## src/rtl/mod_reduction.sv

```systemverilog
// Sequential modular reducer r = a mod p using restoring shift-subtract, one dividend bit per clock.
// Optional macro MOD_REDUCTION_SHORTCUT_EN: operands already below p finish on the start edge.
module mod_reduction #(
  parameter int unsigned       width = 128,
  parameter logic [width-1:0]  p     = 128'd37
) (
  input  logic                 clk,
  input  logic                 reset,
  input  logic                 enable,
  input  logic [2*width-1:0]   a,
  output logic                 done,
  output logic [width-1:0]     r
);

  localparam int unsigned CW = $clog2(2*width+1);

  typedef enum logic [1:0] {IDLE, RUN, DONE} state_t;

  state_t               state_q, state_d;
  logic [2*width-1:0]   shreg_q, shreg_d;
  logic [width:0]       rem_q, rem_d;
  logic [CW-1:0]        cnt_q, cnt_d;
  logic [width-1:0]     r_q, r_d;

  logic [width:0]       t;
  logic [width:0]       p_ext;
  logic [width:0]       t_red;
  logic                 unused_rem_msb;

  // rem stays below p, so its top bit is always clear and drops out of the shift.
  assign t              = {rem_q[width-1:0], shreg_q[2*width-1]};
  assign p_ext          = {1'b0, p};
  assign t_red          = (t >= p_ext) ? (t - p_ext) : t;
  assign unused_rem_msb = rem_q[width];

  always_comb begin
    state_d = state_q;
    shreg_d = shreg_q;
    rem_d   = rem_q;
    cnt_d   = cnt_q;
    r_d     = r_q;
    case (state_q)
      IDLE: begin
        if (enable) begin
`ifdef MOD_REDUCTION_SHORTCUT_EN
          if (a < {{width{1'b0}}, p}) begin
            r_d     = a[width-1:0];
            state_d = DONE;
          end else begin
            shreg_d = a;
            rem_d   = '0;
            cnt_d   = CW'(2*width);
            state_d = RUN;
          end
`else
          shreg_d = a;
          rem_d   = '0;
          cnt_d   = CW'(2*width);
          state_d = RUN;
`endif
        end
      end
      RUN: begin
        shreg_d = shreg_q << 1;
        rem_d   = t_red;
        cnt_d   = cnt_q - CW'(1);
        if (cnt_q == CW'(1)) begin
          r_d     = t_red[width-1:0];
          state_d = DONE;
        end
      end
      DONE: begin
        // Holding enable high parks here; a new start needs enable to drop first.
        if (!enable) state_d = IDLE;
      end
      default: state_d = IDLE;
    endcase
  end

  always_ff @(posedge clk or posedge reset) begin
    if (reset) begin
      state_q <= IDLE;
      shreg_q <= '0;
      rem_q   <= '0;
      cnt_q   <= '0;
      r_q     <= '0;
    end else begin
      state_q <= state_d;
      shreg_q <= shreg_d;
      rem_q   <= rem_d;
      cnt_q   <= cnt_d;
      r_q     <= r_d;
    end
  end

  assign done = (state_q == DONE);
  assign r    = r_q;

endmodule

```

## config.mk

```make
export PLATFORM = asap7
export DESIGN_NAME = mod_reduction
export DESIGN_NICKNAME = d
export VERILOG_FILES = /design/src/rtl/mod_reduction.sv
export SDC_FILE = /design/constraint.sdc
export NUM_CORES = 1
export LEC_CHECK = 0
export CAP_MARGIN = 25
export CORE_MARGIN = 0.75
export CORE_UTILIZATION = 60
export CORNER = TC
export CTS_CLUSTER_SIZE = 12
export DETAILED_ROUTE_END_ITERATION = 12
export DONT_BUFFER_PORTS = 1
export PLACE_DENSITY = 0.77
export SLEW_MARGIN = 20
export SYNTH_ARGS = -nofsm -noshare
export SYNTH_HDL_FRONTEND = slang
export SYNTH_SLANG_ARGS = --single-unit
```

## constraint.sdc

```tcl
# times in ps, capacitances in fF
create_clock -name clk -period 2380 [get_ports clk]
set_clock_uncertainty 15 [all_clocks]
set_input_delay 238 -clock clk [delete_from_list [all_inputs] [get_ports clk]]
set_output_delay 238 -clock clk [all_outputs]
set_load 1 [all_outputs]
```

**Word-level counts from Yosys, hierarchy flattened**

Cells that the tools add are included.
W data, S select, Z words.

- Add/subtract/negate cells: 2
- Magnitude comparators: 1
- Equality and inequality tests: 6
- Multiplexer cells: 11
- Reductions and logical operators: 5

Operators with widths:

| kind | number |
|---|---|
| $pmux W256 S2 | 1 |
| $mux W128 | 2 |
| $mux W256 | 1 |
| $pmux W128 S2 | 1 |
| $ge A129 B6 Y1 const B | 1 |
| $sub A128 B6 Y128 const B | 1 |
| $pmux W9 S2 | 1 |
| $eq A9 B1 Y1 const B | 1 |
| $mux W9 | 1 |
| $sub A9 B1 Y9 const B | 1 |
| $mux W2 | 3 |
| $ne A2 B2 Y1 const B | 3 |
| $pmux W2 S3 | 1 |
| $reduce_and A2 Y1 | 2 |
| $reduce_and A3 Y1 | 1 |
| $eq A2 B1 Y1 const B | 1 |
| $eq A2 B2 Y1 const B | 1 |
| $logic_not A2 Y1 | 1 |
| $reduce_bool A2 Y1 | 1 |

- Flip-flop bits (word level): 523
- Input bits: 259
- Output and inout bits: 129
- Word-level logic and storage cells: 30

**Logic depth before layout (Yosys ltp)**

Gate-level depths: netlist of the first run.

- Depth in word-level cells: 3
- Gate-level depth with buffers: 10
- Gate-level depth less buffers: 7

**Worst setup path after synthesis of the first run**

No wires, ideal clock.

- Path type: in2reg
- Start point: input enable
- End point: register rem_q[0]
- Library setup time: 27.1 ps
- Data arrival time: 413.1 ps
- Required time: 2,337.9 ps
- Setup slack: 1,924.8 ps
- Stages on the path: 6
- Path buffers: 4
- Path through: BUFx2 -> OA21x2 -> BUFx2 -> BUFx2 -> BUFx2 -> OAI22x1

- Longest elaborated chain between the ends: 2

Ends and longest elaborated chain:

| item | line | source |
|---|---|---|
| from (decl) | 9 | `input logic enable,` |
| $ne A2 B2 Y1 (no source line) | - |  |
| $reduce_and A2 Y1 (no source line) | - |  |
| to (signal assigned) | 90 | `rem_q <= rem_d;` |
| to (decl) | 21 | `logic [width:0] rem_q, rem_d;` |

Every way passes these cells.
A chain may end at the register's enable or synchronous reset.

**Worst setup path in the final report of the first run**

- Start point: register state_q[1]
- End point: output done

- Longest elaborated chain between the ends: 1

Ends and longest elaborated chain:

| item | line | source |
|---|---|---|
| from (decl) | 19 | `state_t state_q, state_d;` |
| from (signal assigned) | 88 | `state_q <= state_d;` |
| $eq A2 B2 Y1 | 96 | `assign done = (state_q == DONE);` |
| to (decl) | 11 | `output logic done,` |

Every way passes these cells.

==> qor.txt, run 1 <==
Worst Min Path Start: shreg_q[128]$_DFFE_PP0P_
Slowest-stage cell, CP: DFFASRHQNx1
Seq/Total Area, Yosys: 0.488
clk slew on worst S/H paths: 13 ps
first-pass GRT wire length: 13700 microns
Yosys Warn Count: 1
Worst EP arrival: 352 ps
top cells by area, synth: DFFASRHQNx1 49%, AOI21x1 5.5%, OA211x2 5.4%, AND3x1 4.6%, NAND2x1 4.4%
Initial Util: 0.604
final setup TNS: 0 ps
Detailed Place HPWL: 6150 microns
via count of the routed design: 27800
Critical Path Source Type: flop
CP max FO: 73
row count: 96
WL per Instance: 2.70 microns
# IOs: 388
fraction of layout instances using a drive strength above 1: 0.195
Max VDD drop: 1090 uV
status: complete, no violations
synth unique cells: 41
ANT nets after route: 0
vias in the first global route: 25100
pin count of the biggest net entering global routing: 217
Final setup viols: 0
CTS tree: done
Period Utilization, post-route: 0.254
r2r startpoint: state_q[0]$_DFFE_PP0P_
WL final: 8960 microns
power per cell area: 2780 nW/um^2
Worst Hold Class: reg2reg
ant diodes: 0
DIE HEIGHT: 27.5 microns
Yosys top cell by area: DFFASRHQNx1
Final Hold Vio Count: 0
hold buffer count at cts: 0
clock net sink count: 523
Least-Margin Pin Slew: 257 ps
min Tclk post-route: 605 ps
reg2reg end: shreg_q[165]$_DFFE_PP0P_
Pleak: 0.302 uW
Synth top area share: 0.488
most numerous cell in the Yosys netlist: DFFASRHQNx1
R2R Setup Slk: 1793 ps
cells on worst reg2reg path: 8
critical path class: reg2out
Cells after Synth: 2665
initial DRC count: 1182
slowest stage delay, CP: 103 ps
Core ar.: 673 sq um
pre-CTS WS: 1738 ps
Seq cells post-synth: 523
# port buffers: 0
fill count: 3467
hold endpoint: shreg_q[128]$_DFFE_PP0P_
delay-heaviest family, CP: flip-flops
root buffer cell: BUFx8
FMAX: 1650 MHz
Final Slew Violations: 0
Nets: 3333
Main synth FF type: DFFASRHQNx1
latest clock arrival within the worst-skew pair: 101 ps
Clock Path Buffers: 3
CP Data Required Time: 2127 ps
DRC viols: 0
htree depth: 2
RSZ-0062 raised after global routing: no
crit end category: output port
Area Growth Syn to Fin: 9.23%
PostCTS Resize Cnt: 0
Rel. slew slack: 0.197
WHS Path Cells: 1
die area: 758 sq um
Avg Cell Area, Syn: 0.153 sq um
die span in x: 27.5 microns
Post-CTS Setup Repair Bufs: 0
vias per cell: 8.40
GP Congestion: 0.604
Tot GR Track Use: 0.138
TritonCTS Buffers: 49
Post-synth ARST share: 1.00
Synth Cell Area: 407 sq um
total grt overflow: 0
worst-path cell chain: BUFx3 > NOR2x1
max-cap violation count: 0
final setup margin: 1775 ps
CP Buf/Inv Count: 1
drt first pass iters: 5
Commonest cells post-synth: 523 x DFFASRHQNx1, 292 x INVx1, 216 x AND3x1
[cells by family (layout without fill, tap and decap cells)]
logic type | Yosys count | after routing | synth area share
other | 1 | 523 | 0.000108
buffers and inverters | 497 | 386 | 0.0717
AND/OR/NAND/NOR | 726 | 726 | 0.166
XOR/XNOR | 123 | 123 | 0.0486
flip-flops | 523 | 523 | 0.488
AO/OA/AOI/OAI | 795 | 795 | 0.226
[layout by cell type (no fill, tap or decap), types with 17 or more instances in the layout]
master	n
DFFASRHQNx1	523
TIEHIx1	523
INVx1	291
AND3x1	216
NAND2x1	203
AOI21x1	193
OA211x2	188
AO21x1	136
XNOR2x2	104
OAI22x1	96
NOR2x1	83
AO32x1	82
AND4x1	78
OA21x2	75
AND2x2	75
BUFx16f	51
AND5x1	29
AND4x2	22
BUFx3	19
XOR2x2	17
[power by group]
group / leakage [uW] / switching, uW / internal [uW] / total (uW)
registers: 0.0849 / 106 / 399 / 505
clock network: 0.0250 / 98.0 / 139 / 237
logic: 0.192 / 241 / 252 / 493
total: 0.302 / 446 / 789 / 1240
[worst max path at each step]
stage	cells after the start	endpoint	from	slack, ps
global route	2	done	state_q[1]$_DFFE_PP0P_	1753
global placement	8	shreg_q[173]$_DFFE_PP0P_	state_q[0]$_DFFE_PP0P_	1730
floorplan	1	cnt_q[0]$_DFFE_PP0P_	reset	666
finish	2	done	state_q[1]$_DFFE_PP0P_	1775
CTS	3	done	state_q[0]$_DFFE_PP0P_	1729
detailed placement	7	r[106]$_DFFE_PP0P_	state_q[0]$_DFFE_PP0P_	1738
[final cells by class]
| class | instances | area [sq um] | share of cell area |
|---|---|---|---|
| Multi-Input combinational cell | 1644 | 179 | 0.403 |
| Inverter | 292 | 12.8 | 0.0289 |
| Tie cell | 523 | 22.9 | 0.0515 |
| Clock buffer | 51 | 15.6 | 0.0352 |
| Timing Repair Buffer | 41 | 8.11 | 0.0183 |
| Clock inverter | 2 | 0.233 | 0.000525 |
| Tap cell | 241 | 7.03 | 0.0158 |
| Sequential cell | 523 | 198 | 0.446 |
[flip-flops by register name (all words and copies together), names as in the netlist]
register,cells
cnt_q,9
r,128
rem_q,128
shreg_q,256
state_q,2
[through the flow]
stage | instance area [sq um] | total power [uW] | cells | utilization | hold slack [ps]
floorplan | 429 | 942 | 3187 | - | 40.1
global placement | 423 | 980 | 3248 | 0.628 | 41.3
detailed placement | 424 | 992 | 3251 | 0.630 | 41.9
CTS | 440 | 1230 | 3304 | 0.653 | 41.7
global route | 444 | 1270 | 3317 | 0.660 | 43.1
finish | 444 | 1240 | 3317 | 0.660 | 41.2
[routing by layer]
layer,track usage,routed length (microns)
M5,0.0510,546
M7,0,0
M3,0.271,4350
M4,0.0483,1240
M2,0.312,2820
M6,0,0
Power figures use the tool's default switching activity.
==> run 2, diff against run 1 <==
- clock period: 2380 -> 560 ps (I/O delays scaled with it)
==> run 2 against run 1 <==
Clock power grew to 4.3 times the previous value. Final cell count increased by 21%. Sequential cell count unchanged. Register-to-register slack got worse by 1700 ps. Via count is 15% higher. Utilization is 7.3 points higher. Die area unchanged. Worst hold slack worse by 38 ps. Design area grew 11%. Sequential share of layout area decreased by 4.4 points.
==> qor.txt, run 2 (synthesized netlist as in run 1, its figures left out) <==
Max VDD drop: 4600 uV (was 1090 uV)
Worst EP arrival: 534 ps (was 352 ps)
CP max FO: 76 (was 73)
die span in x: 27.5 microns (unchanged)
latest clock arrival within the worst-skew pair: 100 ps (was 101 ps)
Initial Util: 0.604 (unchanged)
Post-Layout Inst Area: 493 sq um (was 444 sq um)
cells on worst reg2reg path: 9 (was 8)
DRC viols: 0 (unchanged)
Period Utilization, post-route: 0.859
clock net sink count: 523 (unchanged)
CTS tree: done (unchanged)
Pleak: 0.363 uW (was 0.302 uW)
RSZ-0062 raised after global routing: no (unchanged)
CP Data Required Time: 613 ps (was 2127 ps)
crit end category: flop (was output port)
delay-heaviest family, CP: buffers and inverters (was flip-flops)
final setup TNS: 0 ps (unchanged)
Tot GR Track Use: 0.156 (was 0.138)
power per cell area: 11400 nW/um^2 (was 2780 nW/um^2)
Worst Min Path Start: a[166] (was shreg_q[128]$_DFFE_PP0P_)
WHS Path Cells: 5 (was 1)
Slowest-stage cell, CP: NAND2x1 (was DFFASRHQNx1)
min Tclk post-route: 481 ps
Detailed Place HPWL: 6320 microns (was 6150 microns)
drt first pass iters: 6 (was 5)
R2R Setup Slk: 79 ps (was 1793 ps)
Post-CTS Setup Repair Bufs: 0 (unchanged)
max-cap violation count: 0 (unchanged)
initial DRC count: 1077 (was 1182)
via count of the routed design: 31900 (was 27800)
WL final: 10100 microns (was 8960 microns)
fraction of layout instances using a drive strength above 1: 0.342 (was 0.195)
reg2reg end: shreg_q[81]$_DFFE_PP0P_ (was shreg_q[165]$_DFFE_PP0P_)
pin count of the biggest net entering global routing: 141 (was 217)
slowest stage delay, CP: 70 ps (was 103 ps)
TritonCTS Buffers: 49 (unchanged)
critical path class: reg2reg (was reg2out)
htree depth: 2 (unchanged)
DIE HEIGHT: 27.5 microns (unchanged)
ant diodes: 0 (unchanged)
status: complete, no violations (unchanged)
vias per cell: 7.97 (was 8.40)
Area Growth Syn to Fin: 21.3% (was 9.23%)
vias in the first global route: 28800 (was 25100)
root buffer cell: BUFx8 (unchanged)
ANT nets after route: 0 (unchanged)
Core ar.: 673 sq um (unchanged)
Rel. slew slack: 0.121 (was 0.197)
row count: 96 (unchanged)
# port buffers: 0 (unchanged)
clk slew on worst S/H paths: 13 ps (about the same)
worst-path cell chain: INVx1 > NAND2x1 > BUFx6f > BUFx10 > NAND2x1 > BUFx2 > OA211x2 > BUFx2 > AOI21x1 (was BUFx3 > NOR2x1)
CP Buf/Inv Count: 5 (was 1)
Worst Hold Class: in2reg (was reg2reg)
Final Slew Violations: 0 (unchanged)
hold buffer count at cts: 665 (was 0)
WL per Instance: 2.52 microns (was 2.70 microns)
# IOs: 388 (unchanged)
Least-Margin Pin Slew: 281 ps (was 257 ps)
first-pass GRT wire length: 15400 microns (was 13700 microns)
die area: 758 sq um (unchanged)
Final Hold Vio Count: 0 (unchanged)
GP Congestion: 0.616 (was 0.604)
Critical Path Source Type: flop (unchanged)
r2r startpoint: state_q[0]$_DFFE_PP0P_ (unchanged)
commonest non-fill, non-tap cell in the layout: BUFx2
Clock Path Buffers: 3 (unchanged)
max reg flops: 256 (unchanged)
total grt overflow: 0 (unchanged)
power consumption: 5620 uW (was 1240 uW)
Nets: 4017 (was 3333)
Reg with most FFs: shreg_q (unchanged)
most frequent cells in the layout: 678 x BUFx2, 523 x DFFASRHQNx1, 523 x TIEHIx1 (was 523 x DFFASRHQNx1, 523 x TIEHIx1, 291 x INVx1)
FMAX: 2080 MHz
Final setup viols: 0 (unchanged)
placed cell area: 425 sq um (was 424 sq um)
hold endpoint: shreg_q[166]$_DFFE_PP0P_ (was shreg_q[128]$_DFFE_PP0P_)
==> run 2: layout make-up <==
cell class / instances / area [sq um]
sequential: 523 / 198
fill: 2982 / 180
multi-input combinational: 1644 / 179
timing repair buffer: 725 / 56.9
tie: 523 / 22.9
clock buffer: 51 / 15.6
inverter: 292 / 12.9
tap: 241 / 7.03
clock inverter: 2 / 0.233
==> run 2: stage by stage <==
step	hold WS, ps	util	std cells	worst slack, ps
4_1_cts	-25.9	0.727	3981	104
2_1_floorplan	40.1	-	3187	11.0
6_report	3.33	0.732	4001	78.7
3_5_place_dp	33.0	0.632	3263	114
3_3_place_gp	27.8	0.632	3263	120
5_1_grt	0.176	0.732	4001	70.6
==> run 2: how the worst max path moves through the flow <==
stage / start / endpoint / slack [ps] / cells past startpoint
floorplan: reset / cnt_q[0]$_DFFE_PP0P_ / 11 / 1
CTS: rem_q[121]$_DFFE_PP0P_ / rem_q[102]$_DFFE_PP0P_ / 104 / 7
finish: state_q[0]$_DFFE_PP0P_ / shreg_q[81]$_DFFE_PP0P_ / 79 / 9
detailed placement: rem_q[121]$_DFFE_PP0P_ / rem_q[105]$_DFFE_PP0P_ / 114 / 7
global placement: rem_q[0]$_DFFE_PP0P_ / r[120]$_DFFE_PP0P_ / 120 / 7
global route: state_q[0]$_DFFE_PP0P_ / shreg_q[221]$_DFFE_PP0P_ / 71 / 9
==> run 2: per-layer routing <==
layer	up-vias	global-route usage	routed length (microns)
M7	-	0	0
M6	0	0	0
M5	2	0.0402	432
M4	420	0.0412	1420
M3	3091	0.334	5260
M2	17400	0.350	2980
M1	11000	-	-
==> run 2: power by group <==
part           switching (uW)  internal [uW]  total, uW
Combinational            1140           1310       2450
Clock                     420            591       1010
Sequential                464           1690       2160
==> run 2: worst reg2reg max path, stage delays in order, from the launching register on <==
cell         delay (ps)
DFFASRHQNx1          62
INVx1                51
NAND2x1              72
BUFx6f               48
BUFx10               49
NAND2x1              57
BUFx2                25
OA211x2              35
BUFx2                25
AOI21x1              12
==> run 3, diff against run 2 <==
- REMOVE_ABC_BUFFERS: unset -> 1
==> run 3 against run 2 <==
Sequential power about the same. Fmax decreased by 0.34%. Total power increased by 0.24%. Design area hardly changed. Final cell count increased by 0.42%. First-iteration DRC count grew 4.8%. Die area did not move. Sequential cell count stayed put. Sequential share of layout area hardly changed. Routed wire length increased by 1.1%. Utilization rose by 0.054 points. Largest cell class unchanged. Largest power group unchanged.
==> qor.txt, run 3 (synthesized netlist as in run 1, its figures left out) <==
status: complete, no violations (unchanged)
Final setup viols: 0 (unchanged)
Post-Route Utilization: 0.733 (was 0.732)
NetSw: 2030 uW (about the same)
Worst Hold Class: in2async (was in2reg)
total grt overflow: 0 (unchanged)
Initial Util: 0.604 (unchanged)
TritonCTS Buffers: 49 (unchanged)
slowest stage delay, CP: 72 ps (was 70 ps)
crit end category: flop (unchanged)
Comb pwr share: 0.436 (about the same)
vias in the first global route: 28900 (was 28800)
power consumption: 5630 uW (was 5620 uW)
Rel. slew slack: 0.241 (was 0.121)
fraction of layout instances using a drive strength above 1: 0.345 (was 0.342)
Area Growth Syn to Fin: 21.4% (was 21.3%)
max-cap violation count: 0 (unchanged)
Worst EP arrival: 537 ps (was 534 ps)
WL M4: 1450 microns (was 1420 microns)
M3 WL post-DR: 5310 microns (was 5260 microns)
Sequential cell area: 198 sq um (unchanged)
min Tclk post-route: 483 ps (was 481 ps)
FMAX: 2070 MHz (was 2080 MHz)
via count of the routed design: 31900 (about the same)
CP Buf/Inv Count: 4 (was 5)
Detailed Place HPWL: 6290 microns (was 6320 microns)
WL per Instance: 2.54 microns (was 2.52 microns)
worst-path cell chain: INVx1 > NAND2x1 > BUFx10 > NAND2x1 > BUFx2 > OA211x2 > BUFx2 > AOI21x1 (was INVx1 > NAND2x1 > BUFx6f > BUFx10 > NAND2x1 > BUFx2 > OA211x2 > BUFx2 > AOI21x1)
Final Slew Violations: 0 (unchanged)
die area: 758 sq um (unchanged)
hold buffer count at cts: 665 (unchanged)
GP Congestion: 0.600 (was 0.616)
htree depth: 2 (unchanged)
power per cell area: 11400 nW/um^2 (about the same)
Max VDD drop: 4380 uV (was 4600 uV)
CTS tree: done (unchanged)
Period Utilization, post-route: 0.862 (was 0.859)
Post-Layout Inst Area: 493 sq um (about the same)
switching share of total power: 0.361 (about the same)
die span in x: 27.5 microns (unchanged)
CP Data Required Time: 614 ps (was 613 ps)
max reg flops: 256 (unchanged)
Final Hold Vio Count: 0 (unchanged)
DIE HEIGHT: 27.5 microns (unchanged)
latest clock arrival within the worst-skew pair: 101 ps (was 100 ps)
CP max FO: 109 (was 76)
clk slew on worst S/H paths: 12 ps (was 13 ps)
clock net sink count: 523 (unchanged)
Nets: 4034 (was 4017)
WL final: 10200 microns (was 10100 microns)
share of power burned in registers: 0.384 (about the same)
Core ar.: 673 sq um (unchanged)
Tot GR Track Use: 0.156 (about the same)
placed cell area: 425 sq um (about the same)
Least-Margin Pin Slew: 243 ps (was 281 ps)
final setup TNS: 0 ps (unchanged)
Clk pwr share: 0.180 (about the same)
first-pass GRT wire length: 15500 microns (was 15400 microns)
Internal: 3600 uW (was 3590 uW)
ANT nets after route: 0 (unchanged)
Pleak: 0.361 uW (was 0.363 uW)
Multi-input gate area: 179 sq um (unchanged)
DRC viols: 0 (unchanged)
# IOs: 388 (unchanged)
row count: 96 (unchanged)
# port buffers: 0 (unchanged)
Critical Path Source Type: flop (unchanged)
drt first pass iters: 4 (was 6)
root buffer cell: BUFx8 (unchanged)
critical path class: reg2reg (unchanged)
initial DRC count: 1129 (was 1077)
ant diodes: 0 (unchanged)
Clock Path Buffers: 3 (unchanged)
pin count of the biggest net entering global routing: 139 (was 141)
vias per cell: 7.95 (was 7.97)
delay-heaviest family, CP: buffers and inverters (unchanged)
Post-CTS Setup Repair Bufs: 0 (unchanged)
Reg with most FFs: shreg_q (unchanged)
fill count: 2863 (was 2982)
RSZ-0062 raised after global routing: no (unchanged)
commonest non-fill, non-tap cell in the layout: BUFx2 (unchanged)
DRT M2 WL: 2980 microns (about the same)
most frequent cells in the layout: 694 x BUFx2, 523 x DFFASRHQNx1, 523 x TIEHIx1 (was 678 x BUFx2, 523 x DFFASRHQNx1, 523 x TIEHIx1)
Slowest-stage cell, CP: DFFASRHQNx1 (was NAND2x1)
==> run 3: stage by stage <==
step                      hold WS [ps]  worst slack (ps)  cells
after CTS                        -24.1               105   3984
final                             2.66              77.0   4018
after global routing             0.192              71.8   4018
after global placement            41.5               119   3266
after floorplan                   40.1             -1655   2982
after detailed placement          41.9               110   3266
==> run 3: area by class of cell <==
type / count / share of cell area
clock buffers: 51 / 0.0317
clock inverters: 2 / 0.000473
inverters: 292 / 0.0260
multi-input cells: 1644 / 0.363
flip-flops and latches: 523 / 0.402
well taps: 241 / 0.0142
tie cells: 523 / 0.0464
repair buffers: 742 / 0.116
==> run 3: worst min-delay path, stage by stage <==
cell and delay, ps:
BUFx2 15, BUFx2 20, INVx4 16, BUFx8 42
==> run 3: per-layer routing <==
layer  GRT usage  part of all wire
M2         0.344              0.29
M7             0                 0
M3         0.333              0.52
M4        0.0459              0.14
M6             0          0.000098
M5        0.0432             0.045
==> run 3: power by group through the flow <==
stage | logic [uW] | clock network, uW | registers [uW]
2_1_floorplan | 2020 | 0 | 2130
3_3_place_gp | 2010 | 0 | 2150
3_5_place_dp | 2050 | 0 | 2160
4_1_cts | 2390 | 1010 | 2140
5_1_grt | 2550 | 1050 | 2190
6_report | 2450 | 1010 | 2160
==> run 3: path summary, 6_finish.rpt <==
path                                     startpoint                  endpoint  slack [ps]  depth (start not counted)
max in group asynchronous                     reset         r[59]$_DFFE_PP0P_         442                          4
min                                           reset  shreg_q[211]$_DFFE_PP0P_           3                          4
max reg2reg                  state_q[0]$_DFFE_PP0P_  shreg_q[224]$_DFFE_PP0P_          77                          8
min reg2reg                shreg_q[153]$_DFFE_PP0P_  shreg_q[153]$_DFFE_PP0P_          41                          1
max                          state_q[0]$_DFFE_PP0P_  shreg_q[224]$_DFFE_PP0P_          77                          8
min in group clk                             a[139]  shreg_q[139]$_DFFE_PP0P_           5                          5
